The PDK used here is IHP SG13G2 with a modified .lib file: the timing, capacitance and power values were changed, while the .lef, .gds and wire RC files are unchanged. All results below are for the modified .lib, and differ from what the original PDK gives.

`src/rtl/uart_pkg.sv`:
```
`default_nettype none
// ============================================================================
// Module   : uart_pkg
// Purpose  : Shared UART definitions. Holds the receiver FSM state type, the
//            oversampling ratio, the sample positions inside a bit, the
//            clock-divider calculation and a 2-of-3 majority helper.
// Ports    : none (package)
// Revision : 1.0  initial release
// ============================================================================
package uart_pkg;

  typedef enum logic [2:0] {
    ST_IDLE  = 3'd0,
    ST_START = 3'd1,
    ST_DATA  = 3'd2,
    ST_STOP  = 3'd3,
    ST_BREAK = 3'd4
  } rx_state_e;

  localparam int unsigned OVERSAMPLE = 16;

  // Oversample positions within one bit period.
  localparam logic [3:0] S_LO  = 4'd7;
  localparam logic [3:0] S_MID = 4'd8;
  localparam logic [3:0] S_HI  = 4'd9;
  localparam logic [3:0] S_END = 4'd15;

  // Clock cycles per oversample tick (integer-truncated).
  function automatic int unsigned calc_div(input int unsigned clk_hz,
                                           input int unsigned baud);
    return clk_hz / (baud * OVERSAMPLE);
  endfunction

  function automatic logic maj3(input logic [2:0] v);
    return (v[0] & v[1]) | (v[0] & v[2]) | (v[1] & v[2]);
  endfunction

endpackage
`default_nettype wire

```
`src/rtl/sync_fifo.sv`:
```
`default_nettype none
// ============================================================================
// Module   : sync_fifo
// Purpose  : Single-clock first-word fall-through FIFO. rdata_o always shows
//            the head entry (zero while empty). A write while full is refused
//            unless a read happens in the same cycle; a read while empty is
//            ignored.
// Ports    : clk_i, rst_i (async, active-high)
//            wr_i / wdata_i  : push strobe and data
//            rd_i            : pop strobe
//            rdata_o         : head entry
//            full_o, empty_o : occupancy status
//            count_o         : registered occupancy (0..2**DEPTH_LOG2)
// Revision : 1.0  initial release
// ============================================================================
module sync_fifo #(
  parameter int unsigned WIDTH      = 8,
  parameter int unsigned DEPTH_LOG2 = 4
) (
  input  logic                  clk_i,
  input  logic                  rst_i,
  input  logic                  wr_i,
  input  logic [WIDTH-1:0]      wdata_i,
  input  logic                  rd_i,
  output logic [WIDTH-1:0]      rdata_o,
  output logic                  full_o,
  output logic                  empty_o,
  output logic [DEPTH_LOG2:0]   count_o
);

  localparam int unsigned              DEPTH    = 2 ** DEPTH_LOG2;
  localparam logic [DEPTH_LOG2-1:0]    PTR_ONE  = DEPTH_LOG2'(1);
  localparam logic [DEPTH_LOG2:0]      CNT_ONE  = (DEPTH_LOG2 + 1)'(1);
  localparam logic [DEPTH_LOG2:0]      CNT_FULL = {1'b1, {DEPTH_LOG2{1'b0}}};

  logic [WIDTH-1:0]      mem_q [DEPTH];
  logic [DEPTH_LOG2-1:0] wptr_q;
  logic [DEPTH_LOG2-1:0] rptr_q;
  logic [DEPTH_LOG2:0]   count_q;
  logic                  w_do_wr;
  logic                  w_do_rd;

  assign empty_o = (count_q == '0);
  assign full_o  = (count_q == CNT_FULL);
  assign count_o = count_q;

  // A pop frees a slot in the same cycle, so a full FIFO still accepts a
  // simultaneous push.
  assign w_do_rd = rd_i & ~empty_o;
  assign w_do_wr = wr_i & (~full_o | w_do_rd);

  // Stale memory is never exposed: the head reads as zero while empty.
  assign rdata_o = empty_o ? '0 : mem_q[rptr_q];

  always_ff @(posedge clk_i) begin
    if (w_do_wr) begin
      mem_q[wptr_q] <= wdata_i;
    end
  end

  always_ff @(posedge clk_i or posedge rst_i) begin
    if (rst_i) begin
      wptr_q  <= '0;
      rptr_q  <= '0;
      count_q <= '0;
    end else begin
      if (w_do_wr) wptr_q <= wptr_q + PTR_ONE;
      if (w_do_rd) rptr_q <= rptr_q + PTR_ONE;
      case ({w_do_wr, w_do_rd})
        2'b10:   count_q <= count_q + CNT_ONE;
        2'b01:   count_q <= count_q - CNT_ONE;
        default: count_q <= count_q;
      endcase
    end
  end

endmodule
`default_nettype wire

```
`src/rtl/uart_rx_fifo.sv`:
```
`default_nettype none
// ============================================================================
// Module   : uart_rx_fifo
// Purpose  : Debug UART receiver. Synchronises the serial line, deframes 8N1
//            characters with 16x oversampling and 2-of-3 majority sampling,
//            and queues received bytes in a first-word fall-through FIFO.
//            Framing and overrun errors are held in sticky flags.
// Ports    : I_clk, I_rst (async, active-high)
//            I_uart_rx   : serial line, idle high, asynchronous to I_clk
//            I_read      : pop strobe (ignored while O_valid=0)
//            I_clear     : clears both sticky flags
//            O_data      : FIFO head byte, O_valid : FIFO not empty
//            O_count     : FIFO occupancy
//            O_frame_err : stop bit sampled low, O_overrun : byte lost (full)
// Revision : 1.0  initial release
// ============================================================================
module uart_rx_fifo
  import uart_pkg::*;
#(
  parameter int unsigned CLK_HZ     = 48_000_000,
  parameter int unsigned BAUD       = 115_200,
  parameter int unsigned DEPTH_LOG2 = 4
) (
  input  logic                I_clk,
  input  logic                I_rst,
  input  logic                I_uart_rx,
  input  logic                I_read,
  input  logic                I_clear,
  output logic [7:0]          O_data,
  output logic                O_valid,
  output logic [DEPTH_LOG2:0] O_count,
  output logic                O_frame_err,
  output logic                O_overrun
);

  localparam int unsigned      DIV      = calc_div(CLK_HZ, BAUD);
  localparam int unsigned      DIV_W    = (DIV > 1) ? $clog2(DIV) : 1;
  localparam logic [DIV_W-1:0] DIV_LAST = DIV_W'(DIV - 1);
  localparam logic [DIV_W-1:0] DIV_ONE  = DIV_W'(1);

  logic             rx_meta_q, rx_sync_q;
  logic [DIV_W-1:0] div_cnt_q;
  logic             w_tick, w_cnt_clr;
  rx_state_e        state_q, state_d;
  logic [3:0]       samp_q, samp_d;
  logic [2:0]       bit_q, bit_d;
  logic [2:0]       win_q, win_d, w_win_shift;
  logic [7:0]       shreg_q, shreg_d;
  logic             push_q, push_d;
  logic             frame_err_q, overrun_q;
  logic             w_frame_set, w_overrun_set;
  logic             w_full, w_empty;

  assign w_tick      = (div_cnt_q == DIV_LAST);
  // Window contents including the sample being taken on this tick; used
  // where the majority decision is made on the last sample itself.
  assign w_win_shift = {win_q[1:0], rx_sync_q};

  always_ff @(posedge I_clk or posedge I_rst) begin
    if (I_rst) begin
      rx_meta_q <= 1'b1;
      rx_sync_q <= 1'b1;
      div_cnt_q <= '0;
    end else begin
      rx_meta_q <= I_uart_rx;
      rx_sync_q <= rx_meta_q;
      // Restarting on the start edge puts the sample points at a fixed
      // phase relative to the incoming character.
      if (w_cnt_clr || w_tick) div_cnt_q <= '0;
      else                     div_cnt_q <= div_cnt_q + DIV_ONE;
    end
  end

  always_comb begin
    state_d     = state_q;
    samp_d      = samp_q;
    bit_d       = bit_q;
    win_d       = win_q;
    shreg_d     = shreg_q;
    push_d      = 1'b0;
    w_cnt_clr   = 1'b0;
    w_frame_set = 1'b0;

    if (w_tick && (samp_q == S_LO || samp_q == S_MID || samp_q == S_HI)) begin
      win_d = w_win_shift;
    end

    case (state_q)
      ST_IDLE: begin
        if (!rx_sync_q) begin
          state_d   = ST_START;
          samp_d    = '0;
          w_cnt_clr = 1'b1;
        end
      end
      ST_START: begin
        if (w_tick) begin
          if (samp_q == S_HI) begin
            if (!maj3(w_win_shift)) begin
              state_d = ST_DATA;
              samp_d  = '0;
              bit_d   = '0;
            end else begin
              state_d = ST_IDLE;            // glitch, not a start bit
            end
          end else begin
            samp_d = samp_q + 4'd1;
          end
        end
      end
      ST_DATA: begin
        if (w_tick) begin
          samp_d = samp_q + 4'd1;           // wraps 15 -> 0 into next bit
          if (samp_q == S_END) begin
            shreg_d = {maj3(win_q), shreg_q[7:1]};
            if (bit_q == 3'd7) state_d = ST_STOP;
            else               bit_d   = bit_q + 3'd1;
          end
        end
      end
      ST_STOP: begin
        if (w_tick) begin
          if (samp_q == S_HI) begin
            if (maj3(w_win_shift)) begin
              push_d  = 1'b1;
              state_d = ST_IDLE;
            end else begin
              w_frame_set = 1'b1;
              state_d     = ST_BREAK;
            end
          end else begin
            samp_d = samp_q + 4'd1;
          end
        end
      end
      ST_BREAK: begin
        if (rx_sync_q) state_d = ST_IDLE;
      end
      default: state_d = ST_IDLE;
    endcase
  end

  always_ff @(posedge I_clk or posedge I_rst) begin
    if (I_rst) begin
      state_q     <= ST_IDLE;
      samp_q      <= '0;
      bit_q       <= '0;
      win_q       <= '0;
      shreg_q     <= '0;
      push_q      <= 1'b0;
      frame_err_q <= 1'b0;
      overrun_q   <= 1'b0;
    end else begin
      state_q     <= state_d;
      samp_q      <= samp_d;
      bit_q       <= bit_d;
      win_q       <= win_d;
      shreg_q     <= shreg_d;
      push_q      <= push_d;
      // A new error in the clearing cycle wins over the clear.
      frame_err_q <= (frame_err_q & ~I_clear) | w_frame_set;
      overrun_q   <= (overrun_q & ~I_clear) | w_overrun_set;
    end
  end

  // The byte is lost only when full and no pop frees a slot this cycle.
  assign w_overrun_set = push_q & w_full & ~(I_read & ~w_empty);

  sync_fifo #(
    .WIDTH      (8),
    .DEPTH_LOG2 (DEPTH_LOG2)
  ) u_fifo (
    .clk_i   (I_clk),
    .rst_i   (I_rst),
    .wr_i    (push_q),
    .wdata_i (shreg_q),
    .rd_i    (I_read),
    .rdata_o (O_data),
    .full_o  (w_full),
    .empty_o (w_empty),
    .count_o (O_count)
  );

  assign O_valid     = ~w_empty;
  assign O_frame_err = frame_err_q;
  assign O_overrun   = overrun_q;

endmodule
`default_nettype wire

```
`config.mk`:
```
export PLATFORM = ihp-sg13g2
export DESIGN_NAME = uart_rx_fifo
export DESIGN_NICKNAME = d
export VERILOG_FILES = /design/src/rtl/uart_pkg.sv /design/src/rtl/sync_fifo.sv /design/src/rtl/uart_rx_fifo.sv
export SDC_FILE = /design/constraint.sdc
export NUM_CORES = 1
export LEC_CHECK = 0
export BUFFER_PORTS_ARGS = -buffer_cell sg13g2_buf_2
export CORE_ASPECT_RATIO = 1.25
export CORE_MARGIN = 20
export CORE_UTILIZATION = 45
export DETAILED_ROUTE_END_ITERATION = 7
export GPL_TIMING_DRIVEN = 1
export LIB_FILES = /design/modified/sg13g2_stdcell_typ_1p20V_25C.lib
export PLACE_DENSITY = 0.64
export SLEW_MARGIN = 20
export SYNTH_ARGS = -nofsm -noshare
export SYNTH_HDL_FRONTEND = slang
export SYNTH_SLANG_ARGS = --single-unit
```
`constraint.sdc`:
```
create_clock -name I_clk -period 2.2 [get_ports I_clk]
set_input_delay 0.11 -clock I_clk [delete_from_list [all_inputs] [get_ports I_clk]]
set_output_delay 0.11 -clock I_clk [all_outputs]
set_load 0.02 [all_outputs]
```
`ihp-sg13g2_excerpts/config.mk`:
```
# Excerpt of ihp-sg13g2/config.mk
# The design's config.mk overrides what is set with ?=.
export DONT_USE_CELLS += \
sg13g2_lgcp_1 \
sg13g2_sighold \
sg13g2_slgcp_1 \
sg13g2_dfrbp_2
export IO_PLACER_V ?= Metal2
export IO_PLACER_H ?= Metal3
export CORE_MARGIN ?= 17.5
export PLACE_DENSITY ?= 0.65
export MIN_ROUTING_LAYER    ?= Metal2
export MAX_ROUTING_LAYER    ?= Metal5
```
`ihp-sg13g2_excerpts/tech.lef`:
```
# Excerpt of ihp-sg13g2/lef/sg13g2_tech.lef
LAYER Metal2
  TYPE ROUTING ;
  DIRECTION VERTICAL ;
  PITCH 0.48 ;
  WIDTH 0.20 ;
END Metal2
LAYER Metal3
  TYPE ROUTING ;
  DIRECTION HORIZONTAL ;
  PITCH 0.42 ;
  WIDTH 0.20 ;
END Metal3
LAYER Metal4
  TYPE ROUTING ;
  DIRECTION VERTICAL ;
  PITCH 0.48 ;
  WIDTH 0.20 ;
END Metal4
LAYER Metal5
  TYPE ROUTING ;
  DIRECTION HORIZONTAL ;
  PITCH 0.42 ;
  WIDTH 0.20 ;
END Metal5
# Excerpt of ihp-sg13g2/lef/sg13g2_stdcell.lef
SITE CoreSite
  CLASS CORE ;
  SIZE 0.48 BY 3.78 ;
END CoreSite
```
`ihp-sg13g2_excerpts/setRC.tcl`:
```
# Excerpt of ihp-sg13g2/setRC.tcl
# kohm/um and pF/um, for estimates until the routed wires are extracted.
set_layer_rc -layer Metal2 -resistance 2.53519E-03 -capacitance 1.69121E-04
set_layer_rc -layer Metal3 -resistance 1.54329E-03 -capacitance 1.82832E-04
set_layer_rc -layer Metal4 -resistance 6.31424E-04 -capacitance 1.66454E-04
set_layer_rc -layer Metal5 -resistance 6.84051E-04 -capacitance 8.57431E-05
set_wire_rc -signal -resistance 2.07259E-03 -capacitance 1.73072E-04
set_wire_rc -clock -resistance 2.48603E-03 -capacitance 1.44812E-04
```
`ihp-sg13g2_excerpts/modified/cells.lib`:
```
/* modified .lib (not the original values) */
/* Excerpt of the modified library that the flow read. Cells: for some kinds of gate, the type with
   the most instances after synthesis of the first run. Some cells of the worst setup path after
   synthesis of the first run are included. Some of that path's arcs have their delay table, with
   only the index points near the path's slews and loads. Of an arc's conditions, only those that
   set its delay on the path are kept. The other tables are samples, cut to their first index
   points. Other cells, attributes and tables are omitted. */
/* /design/modified/sg13g2_stdcell_typ_1p20V_25C.lib (modified) */
library (sg13g2_stdcell_typ_1p20V_25C) {
  delay_model : table_lookup;
  capacitive_load_unit (1,pf);
  leakage_power_unit : "1pW";
  time_unit : "1ns";
  voltage_unit : "1V";
  input_threshold_pct_fall : 50;
  input_threshold_pct_rise : 50;
  nom_voltage : 1.2;
  output_threshold_pct_fall : 50;
  output_threshold_pct_rise : 50;
  slew_lower_threshold_pct_fall : 20;
  slew_lower_threshold_pct_rise : 20;
  slew_upper_threshold_pct_fall : 80;
  slew_upper_threshold_pct_rise : 80;
  power_lut_template (POWER_7x7ds1) {
    variable_1 : input_transition_time;
    variable_2 : total_output_net_capacitance;
  }
  lu_table_template (TIMING_DELAY_7x7ds1) {
    variable_1 : input_net_transition;
    variable_2 : total_output_net_capacitance;
  }
  power_lut_template (passive_POWER_7x1ds1) {
    variable_1 : input_transition_time;
  }
  cell (sg13g2_a21oi_1) {
    area : 9.072;
    cell_leakage_power : 207.203;
    pin (Y) {
      direction : "output";
      function : "!((A1*A2)+B1)";
      timing () {
        related_pin : "A1";
        timing_sense : negative_unate;
        timing_type : combinational;
        cell_rise (TIMING_DELAY_7x7ds1) {
          index_1 ("0.0186, 0.0966, 0.174");
          index_2 ("0.001, 0.0234");
          values ( \
            "0.0562922, 0.214444", \
            "0.0871774, 0.253394", \
            "0.104084, 0.286142" \
          );
        }
      }
    }
    pin (A1) {
      direction : "input";
      capacitance : 0.00268239;
    }
    pin (A2) {
      direction : "input";
      capacitance : 0.00271405;
    }
    pin (B1) {
      direction : "input";
      capacitance : 0.00256168;
    }
  }
  cell (sg13g2_and2_1) {
    area : 9.072;
    cell_leakage_power : 141.738;
    pin (X) {
      direction : "output";
      function : "(A*B)";
    }
    pin (A) {
      direction : "input";
      capacitance : 0.00272054;
    }
    pin (B) {
      direction : "input";
      capacitance : 0.00271365;
    }
  }
  cell (sg13g2_and3_2) {
    area : 12.7008;
    pin (X) {
      direction : "output";
      function : "(A*B*C)";
      timing () {
        related_pin : "C";
        timing_sense : positive_unate;
        timing_type : combinational;
        cell_fall (TIMING_DELAY_7x7ds1) {
          index_1 ("0.0186, 0.0966, 0.174");
          index_2 ("0.001, 0.0468");
          values ( \
            "0.119674, 0.217537", \
            "0.179381, 0.27832", \
            "0.223482, 0.32519" \
          );
        }
      }
    }
    pin (A) {
      direction : "input";
      capacitance : 0.00273327;
    }
    pin (B) {
      direction : "input";
      capacitance : 0.00270064;
    }
    pin (C) {
      direction : "input";
      capacitance : 0.00270479;
    }
  }
  cell (sg13g2_buf_1) {
    area : 7.2576;
    cell_leakage_power : 227.253;
    pin (X) {
      direction : "output";
      function : "A";
      internal_power () {
        related_pin : "A";
        rise_power (POWER_7x7ds1) {
          index_1 ("0.0186, 0.0966");
          index_2 ("0.001, 0.0234");
          values ( \
            "0.0113717, 0.0121876", \
            "0.0108317, 0.0115004" \
          );
        }
      }
    }
    pin (A) {
      direction : "input";
      capacitance : 0.00233129;
    }
  }
  cell (sg13g2_buf_8) {
    area : 23.5872;
    pin (X) {
      direction : "output";
      function : "A";
      timing () {
        related_pin : "A";
        timing_sense : positive_unate;
        timing_type : combinational;
        cell_rise (TIMING_DELAY_7x7ds1) {
          index_1 ("0.0186, 0.0966");
          index_2 ("0.001, 0.1872");
          values ( \
            "0.0810121, 0.186631", \
            "0.135834, 0.243158" \
          );
        }
        cell_fall (TIMING_DELAY_7x7ds1) {
          index_1 ("0.0966, 0.174");
          index_2 ("0.001, 0.1872");
          values ( \
            "0.145287, 0.242079", \
            "0.181159, 0.281088" \
          );
        }
      }
    }
    pin (A) {
      direction : "input";
      capacitance : 0.00882275;
    }
  }
  cell (sg13g2_dfrbpq_1) {
    area : 48.9888;
    cell_leakage_power : 561.568;
    pin (Q) {
      direction : "output";
      function : "IQ";
      timing () {
        related_pin : "CLK";
        timing_sense : non_unate;
        timing_type : rising_edge;
        cell_fall (TIMING_DELAY_7x7ds1) {
          index_1 ("0.0186, 0.0966, 0.174");
          index_2 ("0.0234, 0.039");
          values ( \
            "0.250942, 0.292477", \
            "0.296224, 0.337924", \
            "0.326528, 0.368183" \
          );
        }
      }
    }
    pin (CLK) {
      direction : "input";
      capacitance : 0.00238192;
      internal_power () {
        rise_power (passive_POWER_7x1ds1) {
          index_1 ("0.0186, 0.0966");
          values ( \
            "0.0169016, 0.0163106" \
          );
        }
      }
    }
    pin (D) {
      direction : "input";
      capacitance : 0.00122087;
    }
    pin (RESET_B) {
      direction : "input";
      capacitance : 0.00437453;
    }
    ff (IQ,IQN) {
      clear : "RESET_B'";
      clocked_on : "CLK";
      next_state : "D";
    }
  }
  cell (sg13g2_inv_1) {
    area : 5.4432;
    cell_leakage_power : 117.186;
    pin (Y) {
      direction : "output";
      function : "!(A)";
      timing () {
        related_pin : "A";
        timing_sense : negative_unate;
        timing_type : combinational;
        cell_rise (TIMING_DELAY_7x7ds1) {
          index_1 ("0.0186, 0.0966");
          index_2 ("0.001, 0.0234, 0.039");
          values ( \
            "0.0366052, 0.151116, 0.228084", \
            "0.0709035, 0.226735, 0.306769" \
          );
        }
      }
    }
    pin (A) {
      direction : "input";
      capacitance : 0.00266673;
    }
  }
  cell (sg13g2_mux2_1) {
    area : 18.144;
    cell_leakage_power : 418.776;
    pin (X) {
      direction : "output";
      function : "(!S*A0)+(S*A1)";
      timing () {
        related_pin : "S";
        timing_sense : negative_unate;
        timing_type : combinational;
        when : "(A0 * !A1)";
        cell_fall (TIMING_DELAY_7x7ds1) {
          index_1 ("0.0186, 0.0966");
          index_2 ("0.001, 0.0234");
          values ( \
            "0.225929, 0.333635", \
            "0.280347, 0.387935" \
          );
        }
      }
      internal_power () {
        related_pin : "S";
        rise_power (POWER_7x7ds1) {
          index_1 ("0.0186, 0.0966, 0.174");
          index_2 ("0.001, 0.0234, 0.039");
          values ( \
            "0.0115275, 0.0120109, 0.0120458", \
            "0.0114115, 0.0118703, 0.0119445", \
            "0.0113719, 0.0117408, 0.011819" \
          );
        }
      }
    }
    pin (A0) {
      direction : "input";
      capacitance : 0.00264152;
    }
    pin (A1) {
      direction : "input";
      capacitance : 0.00274038;
    }
    pin (S) {
      direction : "input";
      capacitance : 0.00479779;
    }
  }
  cell (sg13g2_nand2_1) {
    area : 7.2576;
    cell_leakage_power : 112.931;
    pin (Y) {
      direction : "output";
      function : "!(A*B)";
    }
    pin (A) {
      direction : "input";
      capacitance : 0.00245304;
    }
    pin (B) {
      direction : "input";
      capacitance : 0.0025314;
    }
  }
  cell (sg13g2_nand2_2) {
    area : 10.8864;
    pin (Y) {
      direction : "output";
      function : "!(A*B)";
      timing () {
        related_pin : "A";
        timing_sense : negative_unate;
        timing_type : combinational;
        cell_rise (TIMING_DELAY_7x7ds1) {
          index_1 ("0.0186, 0.0966, 0.174");
          index_2 ("0.001, 0.0468");
          values ( \
            "0.0349606, 0.148245", \
            "0.0666419, 0.221192", \
            "0.0819497, 0.278667" \
          );
        }
      }
    }
    pin (A) {
      direction : "input";
      capacitance : 0.00475288;
    }
    pin (B) {
      direction : "input";
      capacitance : 0.00485616;
    }
  }
  cell (sg13g2_nor2_1) {
    area : 7.2576;
    cell_leakage_power : 123.556;
    pin (Y) {
      direction : "output";
      function : "!(A+B)";
    }
    pin (A) {
      direction : "input";
      capacitance : 0.00255417;
    }
    pin (B) {
      direction : "input";
      capacitance : 0.00245201;
    }
  }
  cell (sg13g2_nor4_2) {
    area : 21.7728;
    pin (Y) {
      direction : "output";
      function : "!(A+B+C+D)";
      timing () {
        related_pin : "B";
        timing_sense : negative_unate;
        timing_type : combinational;
        cell_rise (TIMING_DELAY_7x7ds1) {
          index_1 ("0.0186, 0.0966");
          index_2 ("0.001, 0.0468, 0.078");
          values ( \
            "0.12981, 0.465075, 0.690182", \
            "0.160762, 0.497648, 0.723205" \
          );
        }
      }
    }
    pin (A) {
      direction : "input";
      capacitance : 0.00483746;
    }
    pin (B) {
      direction : "input";
      capacitance : 0.00480241;
    }
    pin (C) {
      direction : "input";
      capacitance : 0.00476453;
    }
    pin (D) {
      direction : "input";
      capacitance : 0.00464853;
    }
  }
  cell (sg13g2_o21ai_1) {
    area : 9.072;
    cell_leakage_power : 145.636;
    pin (Y) {
      direction : "output";
      function : "!((A1+A2)*B1)";
      timing () {
        related_pin : "A1";
        timing_sense : negative_unate;
        timing_type : combinational;
        cell_rise (TIMING_DELAY_7x7ds1) {
          index_1 ("0.0186, 0.0966, 0.174");
          index_2 ("0.001, 0.0234, 0.039");
          values ( \
            "0.0989254, 0.330968, 0.489856", \
            "0.141115, 0.378927, 0.538235", \
            "0.168548, 0.419972, 0.579863" \
          );
        }
      }
    }
    pin (A1) {
      direction : "input";
      capacitance : 0.00354013;
    }
    pin (A2) {
      direction : "input";
      capacitance : 0.00350763;
    }
    pin (B1) {
      direction : "input";
      capacitance : 0.00337011;
    }
  }
  cell (sg13g2_or2_1) {
    area : 9.072;
    cell_leakage_power : 147.066;
    pin (X) {
      direction : "output";
      function : "(A+B)";
      timing () {
        related_pin : "A";
        timing_sense : positive_unate;
        timing_type : combinational;
        cell_rise (TIMING_DELAY_7x7ds1) {
          index_1 ("0.0186, 0.0966, 0.174");
          index_2 ("0.001, 0.0234, 0.039");
          values ( \
            "0.0636944, 0.138245, 0.187325", \
            "0.105689, 0.180832, 0.229971", \
            "0.132772, 0.208896, 0.257989" \
          );
        }
      }
    }
    pin (A) {
      direction : "input";
      capacitance : 0.00199969;
    }
    pin (B) {
      direction : "input";
      capacitance : 0.00186067;
    }
  }
  cell (sg13g2_tiehi) {
    area : 7.2576;
    cell_leakage_power : 101.035;
    pin (L_HI) {
      direction : "output";
      function : "1";
    }
  }
  cell (sg13g2_xnor2_1) {
    area : 14.5152;
    cell_leakage_power : 412.906;
    pin (Y) {
      direction : "output";
      function : "!(A^B)";
      timing () {
        related_pin : "A";
        timing_sense : non_unate;
        timing_type : combinational;
        cell_rise (TIMING_DELAY_7x7ds1) {
          index_1 ("0.0186, 0.0966, 0.174");
          index_2 ("0.001, 0.0234");
          values ( \
            "0.0538521, 0.184551", \
            "0.0811184, 0.216397", \
            "0.0980567, 0.243903" \
          );
        }
      }
    }
    pin (A) {
      direction : "input";
      capacitance : 0.00494718;
    }
    pin (B) {
      direction : "input";
      capacitance : 0.00447771;
    }
  }
}
```
The following results are with the modified .lib, not the original.
Cells and area after synthesis of the first run, for the excerpt's cell types
instances and area
  library cell                   number  area (sq um)
  dfrbpq_1                       172     8426.1
  mux2_1                         140     2540.2
  buf_1                          28      203.2
  nor2_1                         24      174.2
  o21ai_1                        17      154.2
  nand2_1                        16      116.1
  inv_1                          16      87.1
  a21oi_1                        12      108.9
  xnor2_1                        10      145.2
  buf_8                          9       212.3
  and2_1                         6       54.4
  nand2_2                        4       43.5
  or2_1                          3       27.2
  nor4_2                         1       21.8
  and3_2                         1       12.7
  tiehi                          1       7.3
  types not in the excerpt (20)  142     2636.2
  total                          602     14970.5

Cell delays on the worst setup path before layout of the first run
Ideal clock, no wire load.

start of the path
  kind = register to register
  clock arrival at the launching flip-flop = 0.0000 ns

arcs
  library cell  pins    transitions  input slew (ns)  load (pF)  arc delay (ns)
  dfrbpq_1      CLK->Q  rise->fall   0.0000           0.0287     0.2542
  buf_8         A->X    fall->fall   0.1132           0.0228     0.1644
  nor4_2        B->Y    fall->rise   0.0399           0.0109     0.2110
  nand3_1       C->Y    rise->fall   0.2021           0.0036     0.2092
  buf_4         A->X    fall->fall   0.1421           0.0259     0.1917
  and3_2        C->X    fall->fall   0.0562           0.0118     0.1716
  nand2_2       A->Y    fall->rise   0.0538           0.0090     0.0722
  buf_8         A->X    rise->rise   0.0728           0.0414     0.1423
  mux2_1        S->X    rise->fall   0.0523           0.0012     0.2506

end of the path
  arrival time = 1.6671 ns
  data required time = 2.0443 ns
  path slack = 0.3772 ns

The following results are with the modified .lib, not the original.
==> reports/results.ini, run 1 <==
[die]
placementRows=53
taps=0
fp.dieH_um=244
start_util_pct=45.9
io_pins=21
die_area_um2=49600
fp.dieW_um=203
core_um2=32600

[sta]
whs_ns=0.0472
setup_slack_ns=-0.165
fin_crit_sh_pct=108
hold_viol=0
rsz0062_at_grt=yes
fin_crit_ns=2.37
fmaxAchievable_ghz=0.423
setup_viol=8
drv_fanout=1
fin_skew_ns=0.0177
maxSlewViolCount=0
relSlewSlack_pct=81.3
worst_pin_slew_ns=0.470

[yosys]
yosysUniqueCellTypes=36
yosys.area_share.xor_xnor_pct=1.36
yosys.area_share.simple_pct=7.49
netlist.top_cell.by_area=dfrbpq_1
synthTopCellsByArea=dfrbpq_1 56%, mux2_1 17%, mux4_1 10%
synth_warnings=1
synth_most_common_cell=dfrbpq_1
synth_compound_area_share_pct=2.85
synthTopCellsByCount=172 x dfrbpq_1, 140 x mux2_1, 40 x mux4_1
yosys-mux-area-fraction_pct=27.1
synth-seq-cells=172
syn_area_um2=15000
synth.avg_cell_area_um2=24.9
synth_top_area_share_pct=56.3
ys_seq_area_share_pct=56.3
synthCells=602
synth_comb_area_leader=multiplexers
yosys_most_used_dff=dfrbpq_1

[cts]
clk_latency_ns=0.59
path_clk_slew_ns=0.04
htreeDepth=5
clock-sinks=172
cts_tree=built
cts.root.buffer_cell=buf_8
numCtsBuffers=49
clockBufferDepth=3

[status]
outcome=finished, violations left
violations=fanout limit, setup timing

[worst_setup_path]
required_ns=2.09
crit_end=O_data[1]
worst_ep_arrival_time_ns=2.26
cp_max_fo=5
r2r_slack_ns=0.22
cp-startpoint=u_fifo.rptr_q[0]
critical_path.max_stage_delay_ns=0.42
slowest_stage=mux4_1
critPathKind=reg -> out
cp-start-kind=flip-flop
r2r_end=u_fifo.mem_q[15][4]
r2r-start=u_fifo.count_o[3]
rr_worst_depth=6
path_cells=buf_8 -> buf_8 -> mux4_1 -> mux4_1 -> nor2b_1 -> buf_2
worstSetupEndpointType=output port

[placement]
post-place-cells=758
io_buffers=20
place_congestion=0.464
dp_hpwl_mm=17.2

[grt]
grt_pass1_wl_mm=37.8
grt_pass1_vias=5456
antenna_found_initial=0
grt_util_all_layers_pct=6.64
grt.overflow.total=0
grt_start_max_net_pins=17

[pwr]
p_per_area_nw_per_um2=806
ir_worst_vdd_mv=8.12
pwr-share-clk_pct=37.0
power_frac_comb_pct=14.8
p_total_mw=14.4
leakage_nw=1790
switchingPower_mw=1.62
power_frac_seq_pct=48.2
switching_share_pct=11.3
internal_power_mw=12.8

[detailed_routing]
ant_nets=0
num_vias=5069
routedWlPerCell_um=29.0
metal3WireLength_mm=10.1
drtPass1Iterations=4
drc_errors=0
vias_per_cell=6.11
routed_wl_mm=24.1
drtIter0Drc=227
top_layer=Metal4
wl_metal2_mm=13.7
wl_metal4_um=198

[finish]
diodes=0
multi_input_area_um2=5820
drive_gt1_share_pct=13.5
area_growth_pct=19.2
fin_nets=824
final_cells=829
layout.filler_cells=1657
final-seq-area_um2=8430

[job]
drv_cap=0

[min_path]
min_path_type=in -> async

## cell families after synthesis
group / count (synthesis)
buf+inv: 72
xor+xnor: 14
mux: 180
other cells: 1
compound gates: 42
flops: 172
simple gates: 121
## critical path, delay by kind of cell, from the launching register on
family	cells	cell delay (ns)
multiplexers	2	0.83
buffers and inverters	3	0.43
flip-flops	1	0.28
AND/OR/NAND/NOR	1	0.13
## placed cells by master, fill, tap and decap left out, types with 3 or more instances in the layout
cell,n
a21o_1,6
a21oi_1,12
a221oi_1,3
a22oi_1,4
and2_1,5
and3_1,3
buf_1,41
buf_16,18
buf_2,38
buf_8,42
dfrbpq_1,170
inv_1,28
mux2_1,140
mux4_1,40
nand2_1,16
nand2_2,4
nand2b_1,6
nand3_1,15
nand3b_1,6
nand4_1,8
nor2_1,24
nor2b_1,12
nor3_1,8
o21ai_1,17
or2_1,3
tiehi,128
xnor2_1,10
xor2_1,4
## power by group through the flow
stage	registers, mW	clock network (mW)	logic, mW
6_report	6.94	5.33	2.13
3_5_place_dp	7.01	0	1.80
5_1_grt	6.95	5.52	2.21
2_1_floorplan	6.94	0	1.58
4_1_cts	6.93	5.37	1.98
3_3_place_gp	7.00	0	1.79
## metrics by stage
step	utilization, %	setup slack [ns]	TNS, ns	instance area [um2]
after detailed placement	49.1	0.121	0	16000
after CTS	54.4	-0.223	-1.49	17700
after global routing	54.7	-0.265	-2.09	17800
final	54.7	-0.165	-0.916	17800
after floorplan	-	0.377	0	15900
after global placement	49.1	0.107	0	16000
## flip-flops by register name (all words and copies together) (netlist names)
register	flops
u_fifo.mem_q	128
shreg_q	8
O_overrun	1
push_q	1
state_q	3
bit_q	3
u_fifo.rptr_q	4
u_fifo.wptr_q	4
rx_sync_q	1
win_q	3
samp_q	4
rx_meta_q	1
O_frame_err	1
u_fifo.count_o	5
div_cnt_q	5
## repair_timing
action	CTS	global route
resized for setup	14	10
setup buffers	3	5
hold endpoints to repair	3	0
endpoints found under the setup margin	9	89
pin swaps	0	1
hold buffers	2	0
## metal layers
layer   vias up  GRT usage (%)
Metal1     2664              -
Metal2     2366           17.5
Metal3       39           9.97
Metal4        0        0.00903
Metal5        -              0
## worst min path at each step
stage                     slack (ns)     endpoint  cells after the start
after detailed placement        0.23    rx_sync_q                      0
after global placement          0.22    rx_sync_q                      0
after floorplan                 0.18    rx_meta_q                      1
final                           0.05     bit_q[0]                      2
after CTS                       0.06  O_frame_err                      2
after global routing            0.04     bit_q[0]                      2
## area by class of cell
| type | count | share of cell area [%] |
|---|---|---|
| tie | 128 | 5.21 |
| inverter | 17 | 0.529 |
| sequential | 172 | 47.2 |
| clock buffer | 49 | 8.43 |
| timing repair buffer | 94 | 5.64 |
| multi-input combinational | 357 | 32.6 |
| clock inverter | 12 | 0.366 |
No activity file was read; power rests on OpenSTA's default activity.
==> run 2: changes to the inputs <==
--- a/config.mk
+++ b/config.mk
@@ -8,11 +8,12 @@
 export BUFFER_PORTS_ARGS = -buffer_cell sg13g2_buf_2
 export CORE_ASPECT_RATIO = 1.25
 export CORE_MARGIN = 20
-export CORE_UTILIZATION = 45
+export CORE_UTILIZATION = 56
 export DETAILED_ROUTE_END_ITERATION = 7
+export GPL_ROUTABILITY_DRIVEN = 1
 export GPL_TIMING_DRIVEN = 1
 export LIB_FILES = /design/modified/sg13g2_stdcell_typ_1p20V_25C.lib
-export PLACE_DENSITY = 0.64
+export PLACE_DENSITY = 0.77
 export SLEW_MARGIN = 20
 export SYNTH_ARGS = -nofsm -noshare
 export SYNTH_HDL_FRONTEND = slang
The following results are with the modified .lib, not the original.
==> reports/results.ini, run 2 (synthesized netlist as in run 1, its figures left out) <==
[grt]
grt_pass1_vias=5494  ; +0.70%
grt_pass1_wl_mm=38.5  ; +2.0%
grt_util_all_layers_pct=8.24  ; +1.6 points
grt.overflow.total=0  ; unchanged
antenna_found_initial=0  ; unchanged
grt_start_max_net_pins=17  ; unchanged

[detailed_routing]
num_vias=5294  ; +4.4%
metal3WireLength_mm=9.92  ; -1.9%
drtIter0Drc=279  ; +23%
drtPass1Iterations=5  ; +1
wl_metal2_mm=14.2  ; +3.3%
routedWlPerCell_um=30.6  ; +5.5%
vias_per_cell=6.42  ; +4.9%
routed_wl_mm=25.3  ; +5.0%
wl_metal4_mm=1.13  ; +470%
ant_nets=0  ; unchanged
drc_errors=0  ; unchanged

[pwr]
power_frac_comb_pct=15.9  ; +1.1 points
leakage_nw=1080  ; -40%
switchingPower_mw=1.65  ; +1.9%
p_total_mw=14.5  ; +0.89%
ir_worst_vdd_mv=7.31  ; -9.9%
power_frac_seq_pct=47.5  ; -0.7 points
internal_power_mw=12.9  ; +0.76%
pwr-share-clk_pct=36.7  ; -0.3 points
switching_share_pct=11.4  ; +0.12 points
p_per_area_nw_per_um2=805  ; -0.18%

[sta]
fin_crit_ns=2.28  ; -0.0807 ns
relSlewSlack_pct=74.0  ; -7.3 points
worst_pin_slew_ns=0.652  ; +0.182 ns
setup_viol=8  ; unchanged
hold_viol=0  ; unchanged
drv_fanout=1  ; unchanged
fin_crit_sh_pct=104  ; -3.7 points
fin_skew_ns=0.0215  ; +0.00379 ns
setup_slack_ns=-0.0845  ; +0.0807 ns
maxSlewViolCount=0  ; unchanged
fmaxAchievable_ghz=0.438  ; +3.5%
rsz0062_at_grt=yes

[cts]
htreeDepth=5  ; unchanged
clk_latency_ns=0.59  ; about the same
numCtsBuffers=49  ; unchanged
path_clk_slew_ns=0.04  ; about the same
clock-sinks=172  ; unchanged
clockBufferDepth=3  ; unchanged
cts_tree=built
cts.root.buffer_cell=buf_8

[die]
taps=0  ; unchanged
placementRows=47  ; -11%
die_area_um2=41500  ; -16%
io_pins=21  ; unchanged
core_um2=25900  ; -20%
fp.dieW_um=186  ; -8.3%
start_util_pct=57.7  ; +12 points
fp.dieH_um=223  ; -8.7%

[worst_setup_path]
critPathKind=reg -> out
worstSetupEndpointType=output port
r2r-start=u_fifo.count_o[2]
cp-startpoint=u_fifo.rptr_q[0]
r2r_slack_ns=0  ; -0.22 ns
r2r_end=u_fifo.mem_q[8][7]
worst_ep_arrival_time_ns=2.17  ; -0.09 ns
crit_end=O_data[5]
required_ns=2.09  ; about the same
cp-start-kind=flip-flop
cp_max_fo=8  ; +3
rr_worst_depth=6  ; unchanged

[finish]
top_regs=u_fifo.mem_q (128), shreg_q (8)
stdcell_area_um2=18000  ; +1.1%
fin_nets=820  ; -0.49%
largest_reg_flops=128  ; unchanged
diodes=0  ; unchanged
drive_gt1_share_pct=14.2  ; +0.67 points
final_cell_mix=170 x dfrbpq_1, 140 x mux2_1, 128 x tiehi
largest-register=u_fifo.mem_q
area_growth_pct=20.5
final_common_cell=dfrbpq_1

[placement]
post_dp_cell_area_um2=16000  ; -0.28%
io_buffers=20  ; unchanged
place_congestion=0.503  ; +8.5%
dp_hpwl_mm=17.8  ; +3.2%

[job]
drv_cap=0  ; unchanged

[min_path]
min_path_type=in -> async

[status]
violations=fanout limit, setup timing
outcome=finished, violations left

run 2: cell types whose count changed in the layout (fill, tap and decap cells not counted), sizes merged:
cell	previous run	this run
buf	141	137
run 2: worst max-delay path: stages (launching register included):
cell	delay, ns
dfrbpq_2	0.27
buf_16	0.16
buf_16	0.14
mux4_1	0.41
mux4_1	0.35
nor2b_1	0.12
buf_2	0.15
run 2: what timing repair did:
action / CTS / global route
gates resized for setup: 19 / 16
hold endpoints to repair: 3 / 0
setup buffers: 8 / 3
endpoints found under the setup margin: 15 / 65
cloned: 0 / 0
hold buffers: 2 / 0
pin swaps: 2 / 2
run 2: final cells by class:
class | count | area, um2
Clock buffer | 49 | 1500
Clock inverter | 12 | 65.3
Fill cell | 1050 | 7890
Inverter | 17 | 94.3
Multi-Input combinational cell | 357 | 5840
Sequential cell | 172 | 8430
Tie cell | 128 | 929
Timing Repair Buffer | 90 | 1170
run 2: per-stage QoR:
| stage | hold WS, ns | cells | setup TNS [ns] | worst slack [ns] | util (%) |
|---|---|---|---|---|---|
| final | 0.0504 | 825 | -0.405 | -0.0845 | 69.6 |
| after global routing | 0.0322 | 825 | -3.70 | -0.221 | 69.6 |
| after CTS | 0.0569 | 822 | -0.670 | -0.129 | 68.8 |
| after detailed placement | 0.227 | 751 | 0 | 0.00409 | 61.5 |
| after global placement | 0.222 | 751 | 0 | 0.135 | 61.5 |
| after floorplan | 0.182 | 729 | 0 | 0.377 | - |
run 2: worst min-delay path by stage:
stage / to / cells after the start / start
3_5_place_dp: rx_sync_q / 0 / rx_meta_q
4_1_cts: state_q[2] / 2 / I_rst
3_3_place_gp: rx_sync_q / 0 / rx_meta_q
6_report: samp_q[1] / 2 / I_rst
2_1_floorplan: rx_meta_q / 1 / I_uart_rx
5_1_grt: samp_q[1] / 2 / I_rst
run 2: routing by layer:
| layer | GRT usage, % | part of all wire [%] | up-vias |
|---|---|---|---|
| Metal3 | 11.9 | 39 | 166 |
| Metal5 | 0 | 0 | - |
| Metal1 | - | - | 2654 |
| Metal2 | 22.1 | 56 | 2474 |
| Metal4 | 0.207 | 4.5 | 0 |
run 2: power by group through the flow:
stage	clock network (mW)	registers (mW)	logic [mW]
6_report	5.32	6.89	2.30
5_1_grt	5.50	6.90	2.37
4_1_cts	5.35	6.89	2.22
3_5_place_dp	0	6.96	1.87
3_3_place_gp	0	6.95	1.85
2_1_floorplan	0	6.94	1.58
==> run 3: changes to the inputs <==
--- a/config.mk
+++ b/config.mk
@@ -5,6 +5,7 @@
 export SDC_FILE = /design/constraint.sdc
 export NUM_CORES = 1
 export LEC_CHECK = 0
+export ABC_AREA = 1
 export BUFFER_PORTS_ARGS = -buffer_cell sg13g2_buf_2
 export CORE_ASPECT_RATIO = 1.25
 export CORE_MARGIN = 20
The following results are with the modified .lib, not the original.
==> reports/results.ini, run 3 <==
[status]
outcome=finished, violations left
violations=fanout limit, setup timing

[sta]
whs_ns=0.0834  ; +0.0330 ns
fin_crit_ns=2.26  ; -0.0253 ns
relSlewSlack_pct=82.2  ; +8.2 points
maxSlewViolCount=0  ; unchanged
rsz0062_at_grt=yes
fin_skew_ns=0.00691  ; -0.0146 ns
setup_slack_ns=-0.0591  ; +0.0253 ns
drv_fanout=1  ; unchanged
hold_viol=0  ; unchanged
fmaxAchievable_ghz=0.443  ; +1.1%
fin_crit_sh_pct=103  ; -1.2 points
setup_viol=8  ; unchanged
worst_pin_slew_ns=0.445  ; -0.207 ns

[yosys]
synth.avg_cell_area_um2=16.3  ; -34%
synth_top_area_share_pct=55.7  ; -0.63 points
synthTopCellsByArea=dfrbpq_1 56%, a21oi_1 12%, nor2_1 8.0%
synthCells=927  ; +54%
synth_warnings=1  ; unchanged
netlist.top_cell.by_area=dfrbpq_1
yosysUniqueCellTypes=31  ; -14%
yosys_most_used_dff=dfrbpq_1
ys_seq_area_share_pct=55.7  ; -0.63 points
synthTopCellsByCount=197 x a21oi_1, 172 x dfrbpq_1, 166 x nor2_1
synth-seq-cells=172  ; unchanged
syn_area_um2=15100  ; +1.1%
synth_most_common_cell=a21oi_1

[finish]
largest_reg_flops=128  ; unchanged
stdcell_area_um2=18400  ; +1.9%
diodes=0  ; unchanged
fin_nets=1184  ; +44%
area_growth_pct=21.4
drive_gt1_share_pct=14.8  ; +0.62 points
top_regs=u_fifo.mem_q (128), shreg_q (8)
final_cells=1189  ; +44%
largest-register=u_fifo.mem_q
final_cell_mix=193 x a21oi_1, 169 x dfrbpq_1, 164 x nor2_1
final_common_cell=a21oi_1

[cts]
clock-sinks=172  ; unchanged
path_clk_slew_ns=0.04  ; about the same
numCtsBuffers=49  ; unchanged
cts.root.buffer_cell=buf_8
cts_tree=built
htreeDepth=5  ; unchanged
clockBufferDepth=3  ; unchanged
clk_latency_ns=0.58  ; about the same

[worst_setup_path]
cp-start-kind=flip-flop
critPathKind=reg -> out
worst_ep_arrival_time_ns=2.15  ; -0.02 ns
r2r-start=u_fifo.count_o[0]
required_ns=2.09  ; about the same
cp_max_fo=7  ; -1
cp-startpoint=u_fifo.rptr_q[0]
worstSetupEndpointType=output port
r2r_slack_ns=0.19  ; +0.19 ns

[die]
core_um2=26100  ; +0.66%
start_util_pct=58.0  ; +0.27 points
placementRows=47  ; unchanged
io_pins=21  ; unchanged
taps=0  ; unchanged
fp.dieW_um=187  ; +0.44%
die_area_um2=41900  ; +0.91%
fp.dieH_um=224  ; +0.46%

[pwr]
ir_worst_vdd_mv=20.8  ; +180%
p_per_area_nw_per_um2=838  ; +4.2%
p_total_mw=15.4  ; +6.1%
leakage_nw=1020  ; -5.1%

[detailed_routing]
drtPass1Iterations=4  ; -1
drtIter0Drc=354  ; +27%
vias_per_cell=5.81  ; -9.4%
routedWlPerCell_um=22.7  ; -26%
routed_wl_mm=27.0  ; +6.8%
drc_errors=0  ; unchanged
num_vias=6914  ; +31%
ant_nets=0  ; unchanged

[job]
drv_cap=0  ; unchanged

[min_path]
min_path_type=in -> async

[grt]
grt_pass1_vias=6674  ; +21%
antenna_found_initial=0  ; unchanged
grt.overflow.total=0  ; unchanged
grt_pass1_wl_mm=42.5  ; +10%
grt_start_max_net_pins=17  ; unchanged
grt_util_all_layers_pct=8.66  ; +0.42 points

[placement]
io_buffers=20  ; unchanged
place_congestion=0.492  ; -2.2%
pre_cts_slack_ns=0.207  ; +0.202 ns
post_dp_cell_area_um2=16300  ; +2.0%
post-place-cells=1113  ; +48%
dp_hpwl_mm=19.7  ; +11%

run 3: cell count changes after synthesis, sizes merged, moves of 28 or more:
cell,previous run,this run
inv,17,90
mux4,40,0
nand2,20,48
nor2,26,195
nand3,15,44
a21oi,12,205
mux2,140,2
run 3: timing repair:
action,CTS,global route
hold buffers,3,0
pin swaps,16,20
endpoints found under the hold margin,5,0
setup endpoints to repair,8,12
resized for setup,45,27
setup buffers,4,8
gates cloned,0,0
run 3: cell type report:
type	instances	area [um2]
inverters	90	519
clock buffers	49	1500
tie cells	128	929
repair buffers	127	1370
multi-input cells	611	5560
fillers	1180	7710
clock inverters	12	65.3
flip-flops and latches	172	8430
run 3: logic make-up (layout without fill, tap and decap cells):
kind of cell	count (synthesis)	count (layout)	synth area share, %
and+or+nand+nor	318	318	17.4
AOI/OAI and AO/OA	277	277	17.5
DFF	172	172	55.7
buffers and inverters	143	278	7.80
xor gates and xnor gates	14	14	1.34
muxes	2	2	0.240
other	1	128	0.0479
run 3: critical path: stages (launching register included):
cell and delay [ns]:
dfrbpq_2 0.26, inv_2 0.09, nor2_2 0.19, buf_8 0.20, nand2_1 0.09, nand3_1 0.16, nand3_1 0.22, a21oi_1 0.17
buf_2 0.21
run 3: worst paths after layout:
path,to,cells after the start
min in group I_clk,rx_meta_q,3
max in group asynchronous,shreg_q[2],4
setup / recovery,O_data[1],8
hold reg to reg,rx_sync_q,0
hold / removal,O_frame_err,2
setup reg to reg,u_fifo.mem_q[0][0],11
run 3: per-layer routing:
metal   up-vias  wire, um  track usage (%)
Metal1     3599         -                -
Metal2     3096     14400             21.8
Metal3      219     11200             13.4
Metal4        0      1460            0.166
Metal5        -         0                0
run 3: per-stage QoR:
step / setup TNS (ns) / util, %
2_1_floorplan: 0 / -
3_3_place_gp: 0 / 62.3
3_5_place_dp: 0 / 62.3
4_1_cts: -0.444 / 69.5
5_1_grt: -1.33 / 70.4
6_report: -0.287 / 70.4
run 3: power breakdown:
group	switching, mW	total, mW	internal (mW)
clock network	0.984	5.33	4.35
logic	1.22	3.01	1.80
registers	0.152	7.07	6.92
total	2.35	15.4	13.1
